`src/rtl/led_pulse_driver_pkg.sv`:
```
// -----------------------------------------------------------------------------
// led_pulse_driver_pkg
//   Shared definitions for the timed-output blocks (LED/buzzer driver and the
//   button conditioning chain).
//   - STATE_*_ENC : state encodings for the IDLE / ON / OFF sequencing FSM
//   - state_t     : enum built on those encodings
//   - timer_width : width of a down-counter able to hold the longer of two
//                   periods
// -----------------------------------------------------------------------------
package led_pulse_driver_pkg;

    localparam logic [1:0] STATE_IDLE_ENC = 2'd0;
    localparam logic [1:0] STATE_ON_ENC   = 2'd1;
    localparam logic [1:0] STATE_OFF_ENC  = 2'd2;

    typedef enum logic [1:0] {
        S_IDLE = STATE_IDLE_ENC,
        S_ON   = STATE_ON_ENC,
        S_OFF  = STATE_OFF_ENC
    } state_t;

    // Bits needed to load max(on_time, off_time) into a down-counter.
    function automatic int timer_width(input int on_time, input int off_time);
        int longest;
        longest = (on_time > off_time) ? on_time : off_time;
        return $clog2(longest + 1);
    endfunction

endpackage

```
`src/rtl/led_pulse_driver_cycle_timer.sv`:
```
// -----------------------------------------------------------------------------
// cycle_timer
//   Loadable down-counter that marks the last cycle of a loaded period.
//   Loading value N makes expired high in the Nth cycle after the load edge.
//   The count stops at zero, so it never wraps.
//
//   clk        in   system clock
//   reset      in   synchronous active-high reset (count cleared to 0)
//   load       in   load load_value on this edge
//   load_value in   period length in cycles (>= 1)
//   expired    out  high during the final cycle of the loaded period
// -----------------------------------------------------------------------------
module cycle_timer #(
    parameter int WIDTH = 8
) (
    input  logic             clk,
    input  logic             reset,
    input  logic             load,
    input  logic [WIDTH-1:0] load_value,
    output logic             expired
);

    logic [WIDTH-1:0] r_count;

    // NOTE: clocked state uses non-blocking assignments so every register
    // samples pre-edge values; the reset branch clears the count explicitly.
    always_ff @(posedge clk) begin
        if (reset) begin
            r_count <= '0;
        end else if (load) begin
            r_count <= load_value;
        end else if (r_count != '0) begin
            r_count <= r_count - WIDTH'(1);
        end
    end

    assign expired = (r_count == WIDTH'(1));

endmodule

```
`src/rtl/led_pulse_driver.sv`:
```
// -----------------------------------------------------------------------------
// led_pulse_driver
//   Emits a requested number of pulses on led_out, each ON_TIME cycles high
//   followed by OFF_TIME cycles low (the last pulse included), so consecutive
//   sequences are always separated by at least OFF_TIME low cycles.
//
//   clk     in   system clock
//   reset   in   synchronous active-high reset, dominates all inputs
//   start   in   request strobe; accepted only in IDLE with count != 0
//   count   in   pulse count, sampled with start
//   stop    in   abort; returns to IDLE without done, wins over start
//   led_out out  registered LED/buzzer enable
//   busy    out  registered, high while a sequence is running
//   done    out  registered one-cycle pulse on normal completion
// -----------------------------------------------------------------------------
module led_pulse_driver
    import led_pulse_driver_pkg::*;
#(
    parameter int ON_TIME  = 25000000,
    parameter int OFF_TIME = 25000000,
    parameter int CNT_W    = 4
) (
    input  logic             clk,
    input  logic             reset,
    input  logic             start,
    input  logic [CNT_W-1:0] count,
    input  logic             stop,
    output logic             led_out,
    output logic             busy,
    output logic             done
);

    localparam int TIMER_W = timer_width(ON_TIME, OFF_TIME);
    localparam logic [TIMER_W-1:0] ON_LOAD  = TIMER_W'(ON_TIME);
    localparam logic [TIMER_W-1:0] OFF_LOAD = TIMER_W'(OFF_TIME);

    state_t             r_state;
    logic [CNT_W-1:0]   r_remaining;
    logic               r_led;
    logic               r_busy;
    logic               r_done;

    state_t             w_state_next;
    logic [CNT_W-1:0]   w_remaining_next;
    logic               w_done_next;
    logic               w_load;
    logic [TIMER_W-1:0] w_load_value;
    logic               w_expired;

    cycle_timer #(
        .WIDTH(TIMER_W)
    ) u_timer (
        .clk       (clk),
        .reset     (reset),
        .load      (w_load),
        .load_value(w_load_value),
        .expired   (w_expired)
    );

    // NOTE: every signal written here gets a default first, so no path can
    // leave one unassigned and infer a latch.
    always_comb begin
        w_state_next     = r_state;
        w_remaining_next = r_remaining;
        w_done_next      = 1'b0;
        w_load           = 1'b0;
        w_load_value     = ON_LOAD;

        unique case (r_state)
            S_IDLE: begin
                if (start && !stop && (count != '0)) begin
                    w_state_next     = S_ON;
                    w_remaining_next = count;
                    w_load           = 1'b1;
                    w_load_value     = ON_LOAD;
                end
            end
            S_ON: begin
                if (stop) begin
                    w_state_next     = S_IDLE;
                    w_remaining_next = '0;
                end else if (w_expired) begin
                    w_state_next = S_OFF;
                    w_load       = 1'b1;
                    w_load_value = OFF_LOAD;
                end
            end
            S_OFF: begin
                if (stop) begin
                    w_state_next     = S_IDLE;
                    w_remaining_next = '0;
                end else if (w_expired) begin
                    // A pulse finishes only after its trailing OFF period.
                    w_remaining_next = r_remaining - CNT_W'(1);
                    if (r_remaining == CNT_W'(1)) begin
                        w_state_next = S_IDLE;
                        w_done_next  = 1'b1;
                    end else begin
                        w_state_next = S_ON;
                        w_load       = 1'b1;
                        w_load_value = ON_LOAD;
                    end
                end
            end
            default: begin
                w_state_next     = S_IDLE;
                w_remaining_next = '0;
            end
        endcase
    end

    // Outputs are decoded from the next state so they line up with the state
    // register instead of lagging it by a cycle.
    always_ff @(posedge clk) begin
        if (reset) begin
            r_state     <= S_IDLE;
            r_remaining <= '0;
            r_led       <= 1'b0;
            r_busy      <= 1'b0;
            r_done      <= 1'b0;
        end else begin
            r_state     <= w_state_next;
            r_remaining <= w_remaining_next;
            r_led       <= (w_state_next == S_ON);
            r_busy      <= (w_state_next != S_IDLE);
            r_done      <= w_done_next;
        end
    end

    assign led_out = r_led;
    assign busy    = r_busy;
    assign done    = r_done;

endmodule

```
`config.mk`:
```
export PLATFORM = asap7
export DESIGN_NAME = led_pulse_driver
export DESIGN_NICKNAME = d
export VERILOG_FILES = /design/src/rtl/led_pulse_driver_pkg.sv /design/src/rtl/led_pulse_driver_cycle_timer.sv /design/src/rtl/led_pulse_driver.sv
export SDC_FILE = /design/constraint.sdc
export NUM_CORES = 1
export LEC_CHECK = 0
export BUFFER_PORTS_ARGS = -buffer_cell BUFx2_ASAP7_75t_R
export CAP_MARGIN = 0
export CORE_UTILIZATION = 65
export CORNER = WC
export CTS_CLUSTER_SIZE = 25
export DETAILED_ROUTE_END_ITERATION = 8
export GPL_ROUTABILITY_DRIVEN = 0
export PLACE_DENSITY = 0.94
export REMOVE_ABC_BUFFERS = 1
export SYNTH_ARGS = -nofsm -noshare
export SYNTH_HDL_FRONTEND = slang
export SYNTH_SLANG_ARGS = --single-unit
```
`constraint.sdc`:
```
# times in ps, capacitances in fF
create_clock -name clk -period 800 [get_ports clk]
set_clock_uncertainty 20 [all_clocks]
set_input_delay 80 -clock clk [delete_from_list [all_inputs] [get_ports clk]]
set_output_delay 80 -clock clk [all_outputs]
set_load 1 [all_outputs]
```
==> impl_metrics.tcl, run 1 <==
set metrics [dict create \
    synthSimpleGateAreaFrac_pct 22.2 \
    yosysTopAreaCell "DFFHQNx1" \
    cp_slowest_stage_delay_ps 118 \
    syn-cell-area_sq_um 27.9 \
    critPathCaptureType "flop" \
    drc 0 \
    yosys-top-cells-count "DFFHQNx1, AOI21x1, INVx1" \
    synth-seq-cells 33 \
    clock_latency_ps 77 \
    drive_gt1_share_pct 37.4 \
    crit_type "flop to flop" \
    vias_per_cell 7.02 \
    synthAdderAreaFrac_pct 0 \
    die_area_sq_um 73.2 \
    final_nets 210 \
    post-route-min-period_ps 530 \
    netlist_instances 199 \
    grt.overflow.total 0 \
    slowest_stage "DFFHQNx1" \
    maxCapViolations 0 \
    crit_chain "AND4x1 -> AND4x1 -> AOI211x1 -> XNOR2x2 -> AND2x4" \
    synth-async-reset-ratio_pct 0 \
    die_x_um 8.55 \
    rows 23 \
    synth_comb_area_leader "compound AO/OA/AOI/OAI gates" \
    cts.htree.levels 2 \
    dr_total_vias 1747 \
    fin_crit_sh_pct 66.3 \
    synth_cell_type_count 33 \
    power.density_mw_per_mm2 4990 \
    grt_pass1_wl_um 728 \
    num-fill-cells 191 \
    clkTransAtPathRegs_ps 49 \
    reg2reg_slack_ps 270 \
    synth_area_leaders "DFFHQNx1, AOI21x1, OA21x2" \
    wl_um 410 \
    start_util_pct 69.4 \
    synthXorXnorAreaFrac_pct 8.67 \
    hold_start "reset" \
    hold_depth 2 \
    die_y_um 8.55 \
    worstPathArrival_ps 567 \
    syn_to_final_growth_pct 3.81 \
    cp_max_fo 10 \
    grtUsageTotal_pct 7.34 \
    report.final.slew_viol_count 0 \
    drt_iter0_markers 25 \
    core_area_sq_um 40.2 \
    rr_startpoint "u_timer.r_count[4]$_SDFFE_PP0P_" \
    fmax_mhz 1890 \
    yosysWarnings 1 \
    cts_root_buf "BUFx2" \
    ctsLongestPathBuffers 2 \
    cts_setup_buffers 0 \
    max_slew.worst_pin.slew_ps 153 \
    status "completed" \
    relSlewSlack_pct 52.2 \
    synth.top_cell.area_share_pct 34.5 \
    fin_area_sq_um 29.0 \
    r2r_cells 5 \
    hpwl_um 308 \
    hp-class "primary input to flop" \
    grt_max_degree 17 \
    port_buffers 10 \
    seq_area_frac_synth_pct 34.5 \
    rsz0062_at_grt "no" \
    worstHoldEndpoint "u_timer.r_count[12]$_SDFFE_PP0P_" \
    hold_viol_final 0 \
    cp-start-kind "flop" \
    rr_endpoint "u_timer.r_count[2]$_SDFFE_PP0P_" \
    synth_compound_gate_area_share_pct 25.1 \
    path_common_cell "AND4x1" \
    num_antenna_cells 0 \
    cp_data_required_time_ps 836 \
    setup_viol 0 \
    synth_most_common_cell "DFFHQNx1" \
    synth_flop_cell "DFFHQNx1" \
    cts.sinks 33 \
    holdBufCountCts 0 \
    postRouteAntennaNets 0 \
    cts-resized-gates 0 \
    grt_pass1_vias 1684 \
    ios 11 \
    avgSynthCellArea_sq_um 0.140 \
    worst_ir_drop_vdd_mv 1.73 \
    wl_per_cell_um 1.65 \
    cts_buffers 5 \
    dr.pass1.iters 2 \
    cts_tree "built" \
    leakagePower_nw 332 \
    dpl_cell_area_sq_um 28.1 \
    fin_tns_setup_ps 0 \
]
[cell usage in the layout (no fill, tap or decap), types with 6 or more instances in the layout]
cell type	count
XNOR2x2	8
XOR2x2	6
OA21x2	15
NAND3x1	6
DFFHQNx1	33
AO21x1	8
AND2x2	6
AOI21x1	22
AND3x1	12
INVx1	19
OA211x2	7
BUFx2	16
[sequential cells by signal, indices dropped and copies added, names as in the netlist]
name and flops:
busy 1, done 1, r_remaining 4, r_state 2, u_timer.r_count 25
[final cells by class]
cell class | instances | area [sq um] | area share (%)
Tap cell | 46 | 1.34 | 4.63
Inverter | 19 | 0.831 | 2.87
Timing Repair Buffer | 10 | 0.729 | 2.52
Clock buffer | 8 | 0.846 | 2.92
Sequential cell | 33 | 9.62 | 33.2
Multi-Input combinational cell | 133 | 15.6 | 53.9
[cells by family (layout without fill, tap and decap cells)]
logic type,count (synthesis),in the layout
buffers and inverters,33,37
AOI/OAI and AO/OA,62,62
xor gates and xnor gates,15,15
and+or+nand+nor,56,56
DFF,33,33
[per-layer routing]
layer | wire (um) | vias up | GRT usage (%)
M6 | 0 | 0 | 0
M3 | 216 | 75 | 15.2
M7 | 0 | - | 0
M2 | 157 | 948 | 15.3
M1 | - | 708 | -
M4 | 24 | 16 | 2.30
M5 | 12 | 0 | 2.63
[power breakdown]
| group | switching (mW) | total [mW] | internal, mW |
|---|---|---|---|
| logic | 0.0276 | 0.0593 | 0.0315 |
| registers | 0.00841 | 0.0586 | 0.0501 |
| clock network | 0.0127 | 0.0268 | 0.0141 |
| total | 0.0487 | 0.145 | 0.0957 |
[stage by stage]
step	total power, mW	util, %	std cells	setup slack, ps	hold WS (ps)
after floorplan	0.113	-	185	314	51.3
after global placement	0.118	69.9	241	295	82.7
after detailed placement	0.119	69.9	241	285	84.5
after CTS	0.145	72.0	249	275	38.9
after global routing	0.149	72.0	249	259	37.4
final	0.145	72.0	249	270	38.4
[worst max-delay path, delay by kind of cell, from the launching register on]
family | cells | cell delay, ps
compound gates | 1 | 75
flops | 1 | 118
xor+xnor | 1 | 59
simple gates | 3 | 235
[worst max path at each step]
stage	depth (start not counted)	endpoint	start	slack [ps]
after floorplan	5	u_timer.r_count[2]$_SDFFE_PP0P_	u_timer.r_count[4]$_SDFFE_PP0P_	314
after global placement	5	u_timer.r_count[2]$_SDFFE_PP0P_	u_timer.r_count[4]$_SDFFE_PP0P_	295
after detailed placement	5	u_timer.r_count[2]$_SDFFE_PP0P_	u_timer.r_count[4]$_SDFFE_PP0P_	285
after CTS	5	u_timer.r_count[2]$_SDFFE_PP0P_	u_timer.r_count[4]$_SDFFE_PP0P_	275
after global routing	5	u_timer.r_count[2]$_SDFFE_PP0P_	u_timer.r_count[4]$_SDFFE_PP0P_	259
final	5	u_timer.r_count[2]$_SDFFE_PP0P_	u_timer.r_count[4]$_SDFFE_PP0P_	270
Note: power is estimated with default switching activity, not from simulation.
==> run 2: changes to the inputs <==
Settings changed: CORE_UTILIZATION 65 to 60, PLACE_DENSITY 0.94 to 0.88.
Clock period 800 ps to 540 ps, I/O delays scaled along.
==> impl_metrics.tcl, run 2 (synthesis results as in run 1) <==
set metrics [dict create \
    status "completed" \
    drive_gt1_share_pct 39.2 \
    leakagePower_nw 338 \
    grt_use_m3_pct 14.1 \
    setup_viol 0 \
    start_util_pct 63.8 \
    drt_iter0_markers 16 \
    wl_um 427 \
    post-route-util_pct 67.3 \
    postRouteAntennaNets 0 \
    p_clk_share_pct 17.5 \
    ctsLongestPathBuffers 2 \
    endpoint "u_timer.r_count[2]$_SDFFE_PP0P_" \
    m2_usage_pct 16.3 \
    syn_to_final_growth_pct 5.43 \
    layout_commonest_cell "DFFHQNx1" \
    grt.overflow.total 0 \
    hpwl_um 310 \
    dr_total_vias 1801 \
    rows 24 \
    dr.pass1.iters 3 \
    core_area_sq_um 43.7 \
    cts.sinks 33 \
    clkTransAtPathRegs_ps 48 \
    worstPathArrival_ps 535 \
    die_area_sq_um 77.8 \
    wl_per_cell_um 1.66 \
    regArea_sq_um 9.62 \
    port_buffers 10 \
    p_switching_uw 73.8 \
    cp_max_fo 10 \
    switching_share_pct 34.1 \
    grt_pass1_vias 1684 \
    largest-register "u_timer.r_count" \
    grt_pass1_wl_um 718 \
    largest_reg_flops 25 \
    layout_common_cells "DFFHQNx1, AOI21x1, BUFx2" \
    num-fill-cells 211 \
    cts_tree "built" \
    post-route-min-period_ps 498 \
    internal_power_uw 142 \
    die_y_um 8.82 \
    fin_tns_setup_ps 0 \
    rr_startpoint "u_timer.r_count[5]$_SDFFE_PP0P_" \
    drc 0 \
    critPathCaptureType "flop" \
    cts_root_buf "BUFx2" \
    fin_crit_sh_pct 92.2 \
    worst_ir_drop_vdd_mv 1.96 \
    biggestRegsByFlops "u_timer.r_count x25, r_remaining x4, r_state x2" \
    grt_busiest_layer "M2" \
    grt_max_degree 17 \
    pwr-share-seq_pct 39.1 \
    combPwrFrac_pct 43.4 \
    vias_per_cell 7.01 \
    num_antenna_cells 0 \
    final_nets 216 \
    ios 11 \
    clock_latency_ps 75 \
    report.final.slew_viol_count 0 \
    power.density_mw_per_mm2 7350 \
    fmax_mhz 2010 \
    cts-resized-gates 0 \
    hold_viol_final 0 \
    holdBufCountCts 0 \
    rr_endpoint "u_timer.r_count[2]$_SDFFE_PP0P_" \
    max_slew.worst_pin.slew_ps 153 \
    grt_use_m4_pct 2.13 \
    rsz0062_at_grt "no" \
    cp_data_required_time_ps 577 \
    cts_buffers 5 \
    maxCapViolations 0 \
    cts.htree.levels 2 \
    grtUsageTotal_pct 7.07 \
    relSlewSlack_pct 52.2 \
    reg2reg_slack_ps 42 \
    crit_type "flop to flop" \
    hp-class "primary input to flop" \
    cp-start-kind "flop" \
    startpoint "u_timer.r_count[5]$_SDFFE_PP0P_" \
    cts_setup_buffers 0 \
    die_x_um 8.82 \
    r2r_cells 5 \
    multi_input_area_sq_um 15.6 \
    whs_ps 15.9 \
]
## run 2: power by group through the flow
| stage | Clock, mW | Combinational, mW | Sequential [mW] |
|---|---|---|---|
| final | 0.0378 | 0.0939 | 0.0846 |
| after global routing | 0.0394 | 0.0980 | 0.0852 |
| after CTS | 0.0383 | 0.0937 | 0.0844 |
| after detailed placement | 0 | 0.0931 | 0.0867 |
| after global placement | 0 | 0.0913 | 0.0863 |
| after floorplan | 0 | 0.0795 | 0.0876 |
## run 2: worst min path at each step
stage	startpoint	slack, ps	endpoint	cells past startpoint
after global placement	u_timer.r_count[23]$_SDFFE_PP0P_	82	u_timer.r_count[23]$_SDFFE_PP0P_	2
after detailed placement	u_timer.r_count[23]$_SDFFE_PP0P_	86	u_timer.r_count[23]$_SDFFE_PP0P_	2
after CTS	reset	15	u_timer.r_count[22]$_SDFFE_PP0P_	2
final	reset	16	u_timer.r_count[13]$_SDFFE_PP0P_	2
after floorplan	reset	25	r_state[0]$_SDFF_PP0_	1
after global routing	reset	16	u_timer.r_count[20]$_SDFFE_PP0P_	2
## run 2: cell type report
type	count	share of cell area [%]
Clock buffer	8	2.72
Sequential cell	33	32.7
Multi-Input combinational cell	133	53.0
Tap cell	48	4.75
Timing Repair Buffer	16	3.96
Inverter	19	2.82
## run 2: critical path, stage by stage, from the launching register on
cell and delay [ps]:
DFFHQNx1 110, AND4x1 79, AND4x1 106, AOI211x1 77, XNOR2x2 60, AND2x4 27
## run 2: stage by stage
step	worst slack, ps	instance area (sq um)	total power, mW	cells
global placement	67.4	28.6	0.178	249
CTS	44.7	29.4	0.216	257
global route	24.9	29.4	0.223	257
floorplan	53.6	26.1	0.167	185
detailed placement	53.0	28.6	0.180	249
finish	42.2	29.4	0.216	257
## run 2: layer usage
layer	wire length, um	part of all wire (%)
M7	0	0
M6	0	0
M5	6	1.4
M4	32	7.5
M3	214	50
M2	174	41
==> run 3: changes to the inputs <==
Settings changed: CORE_UTILIZATION 60 to 61, CTS_CLUSTER_DIAMETER from default to 15, PLACE_DENSITY 0.88 to 0.89, SYNTH_HIERARCHICAL from default to 1, SYNTH_MINIMUM_KEEP_SIZE from default to 0.
==> impl_metrics.tcl, run 3 <==
set metrics [dict create \
    rr_endpoint "u_timer/r_count[4]$_SDFFE_PP0P_" \
    fmax_mhz 1880 \
    yosys-top-cells-count "DFFHQNx1, AND3x1, AND2x2" \
    hp-class "primary input to flop" \
    drive_gt1_share_pct 45.2 \
    cts.htree.levels 2 \
    relSlewSlack_pct 59.3 \
    clkTransAtPathRegs_ps 47 \
    cp_data_required_time_ps 594 \
    hold_viol_final 0 \
    largest-register "u_timer/r_count" \
    syn-cell-area_sq_um 31.7 \
    synth_most_common_cell "DFFHQNx1" \
    yosysTopAreaCell "DFFHQNx1" \
    regArea_sq_um 9.62 \
    die_x_um 9.21 \
    leakagePower_nw 427 \
    reg2reg_slack_ps 7 \
    clock_latency_ps 76 \
    worst_ir_drop_vdd_mv 1.45 \
    fin_tns_setup_ps 0 \
    fin_crit_sh_pct 98.8 \
    multi_input_area_sq_um 18.4 \
    cp_max_fo 13 \
    num-fill-cells 276 \
    grt_pass1_wl_um 909 \
    dr_total_vias 2365 \
    layout_commonest_cell "BUFx2" \
    core_area_sq_um 50.4 \
    rr_startpoint "u_timer/r_count[22]$_SDFFE_PP0P_" \
    critPathCaptureType "flop" \
    avgSynthCellArea_sq_um 0.131 \
    ctsLongestPathBuffers 2 \
    synth-async-reset-ratio_pct 0 \
    crit_type "flop to flop" \
    report.final.slew_viol_count 0 \
    max_slew.worst_pin.slew_ps 130 \
    drt_iter0_markers 43 \
    drc 0 \
    power.density_mw_per_mm2 6020 \
    post-route-min-period_ps 533 \
    netlist_instances 242 \
    cts.sinks 33 \
    grt_pass1_vias 2136 \
    grtUsageTotal_pct 8.25 \
    cts_buffers 5 \
    syn_to_final_growth_pct 13.4 \
    synth_cell_type_count 35 \
    synth_flop_cell "DFFHQNx1" \
    wl_per_cell_um 1.57 \
    cp-start-kind "flop" \
    rows 26 \
    yosysWarnings 33 \
    grt_max_degree 17 \
    grt.overflow.total 0 \
    rsz0062_at_grt "yes" \
    vias_per_cell 6.74 \
    cts_root_buf "BUFx2" \
    dr.pass1.iters 4 \
    cts_setup_buffers 0 \
    start_util_pct 62.9 \
    hpwl_um 421 \
    postRouteAntennaNets 0 \
    startpoint "u_timer/r_count[22]$_SDFFE_PP0P_" \
    synth.top_cell.area_share_pct 30.3 \
    synth-seq-cells 33 \
    biggestRegsByFlops "u_timer/r_count x25, r_remaining x4, r_state x2" \
    worstPathArrival_ps 588 \
    die_area_sq_um 84.8 \
    port_buffers 10 \
    synth_area_leaders "DFFHQNx1, XNOR2x2, AND3x1" \
    post-route-util_pct 71.3 \
    setup_viol 0 \
    largest_reg_flops 25 \
    wl_um 550 \
    ios 11 \
    layout_common_cells "BUFx2, DFFHQNx1, AND3x1" \
    num_antenna_cells 0 \
    maxCapViolations 0 \
    seq_area_frac_synth_pct 30.3 \
    final_nets 307 \
    status "completed" \
    die_y_um 9.21 \
    cts_tree "built" \
    r2r_cells 10 \
    endpoint "u_timer/r_count[4]$_SDFFE_PP0P_" \
]
-- run 3: changes by cell type in the layout (fill, tap and decap cells not counted), sizes merged, moves of 6 or more --
cell	change
XOR2	-6
XNOR2	+7
AOI21	-14
TIEHI	+12
AND3	+8
AO32	+7
AND2	+9
BUF	+35
AND4	+10
TIELO	+13
-- run 3: timing repair --
action / in CTS / in global routing
endpoints found under the setup margin: 14 / 7
hold buffers: 1 / 0
gates resized for setup: 1 / 3
endpoints found under the hold margin: 6 / 0
gates cloned: 0 / 0
-- run 3: logic make-up (layout without fill, tap and decap cells) --
| family | after synthesis | after routing | share of synthesized area (%) |
|---|---|---|---|
| xor gates and xnor gates | 16 | 16 | 8.09 |
| DFF | 33 | 33 | 30.3 |
| and+or+nand+nor | 91 | 91 | 28.0 |
| other | 2 | 25 | 0.276 |
| buffers and inverters | 43 | 77 | 11.4 |
| AOI/OAI and AO/OA | 57 | 57 | 21.9 |
-- run 3: metal layers --
layer / GRT usage (%) / routed length, um / vias up
M6: 0 / 0 / 0
M7: 0 / 0 / -
M4: 1.85 / 46 / 11
M2: 18.7 / 215 / 1269
M1: - / - / 962
M3: 16.7 / 276 / 123
M5: 2.63 / 11 / 0
-- run 3: per-stage QoR --
step | setup slack, ps | instances | hold WS, ps | instance area [sq um] | total power, mW
3_3_place_gp | 2.96 | 343 | 78.4 | 35.3 | 0.186
2_1_floorplan | -211 | 240 | 25.3 | 30.0 | 0.165
3_5_place_dp | -4.08 | 343 | 81.6 | 35.3 | 0.187
5_1_grt | -5.98 | 351 | 10.1 | 36.0 | 0.223
6_report | 6.71 | 351 | 12.7 | 36.0 | 0.216
4_1_cts | 2.42 | 351 | 12.0 | 35.9 | 0.215
-- run 3: cell type report --
type,count,share of cell area [%]
Inverter,18,2.51
Sequential cell,33,26.8
Clock buffer,7,1.54
Tap cell,52,4.22
Tie cell,25,3.04
Timing Repair Buffer,52,10.8
Multi-Input combinational cell,164,51.2
-- run 3: critical path, stage by stage (launching register included) --
cell and delay [ps]:
DFFHQNx1 91, AND4x1 59, AND3x1 48, AND4x1 52, INVx1 19, OA33x2 62, OAI21x1 25, INVx2 44
BUFx2 47, AND4x2 28, OA21x2 35
-- run 3: report_power, final --
part           internal, mW  switching, mW  total [mW]  leakage [nW]
Clock                0.0114         0.0183      0.0297          7.54
Combinational        0.0625         0.0464       0.109           330
Sequential           0.0720        0.00541      0.0775          89.8
-- run 3: worst min path at each step --
| stage | cells past startpoint | from | endpoint | slack, ps |
|---|---|---|---|---|
| after detailed placement | 2 | reset | u_timer/r_count[6]$_SDFFE_PP0P_ | 82 |
| after global routing | 3 | reset | u_timer/r_count[6]$_SDFFE_PP0P_ | 10 |
| final | 3 | reset | r_state[0]$_SDFF_PP0_ | 13 |
| after global placement | 2 | reset | u_timer/r_count[24]$_SDFFE_PP0P_ | 78 |
| after floorplan | 1 | reset | busy$_SDFF_PP0_ | 25 |
| after CTS | 3 | reset | u_timer/r_count[6]$_SDFFE_PP0P_ | 12 |
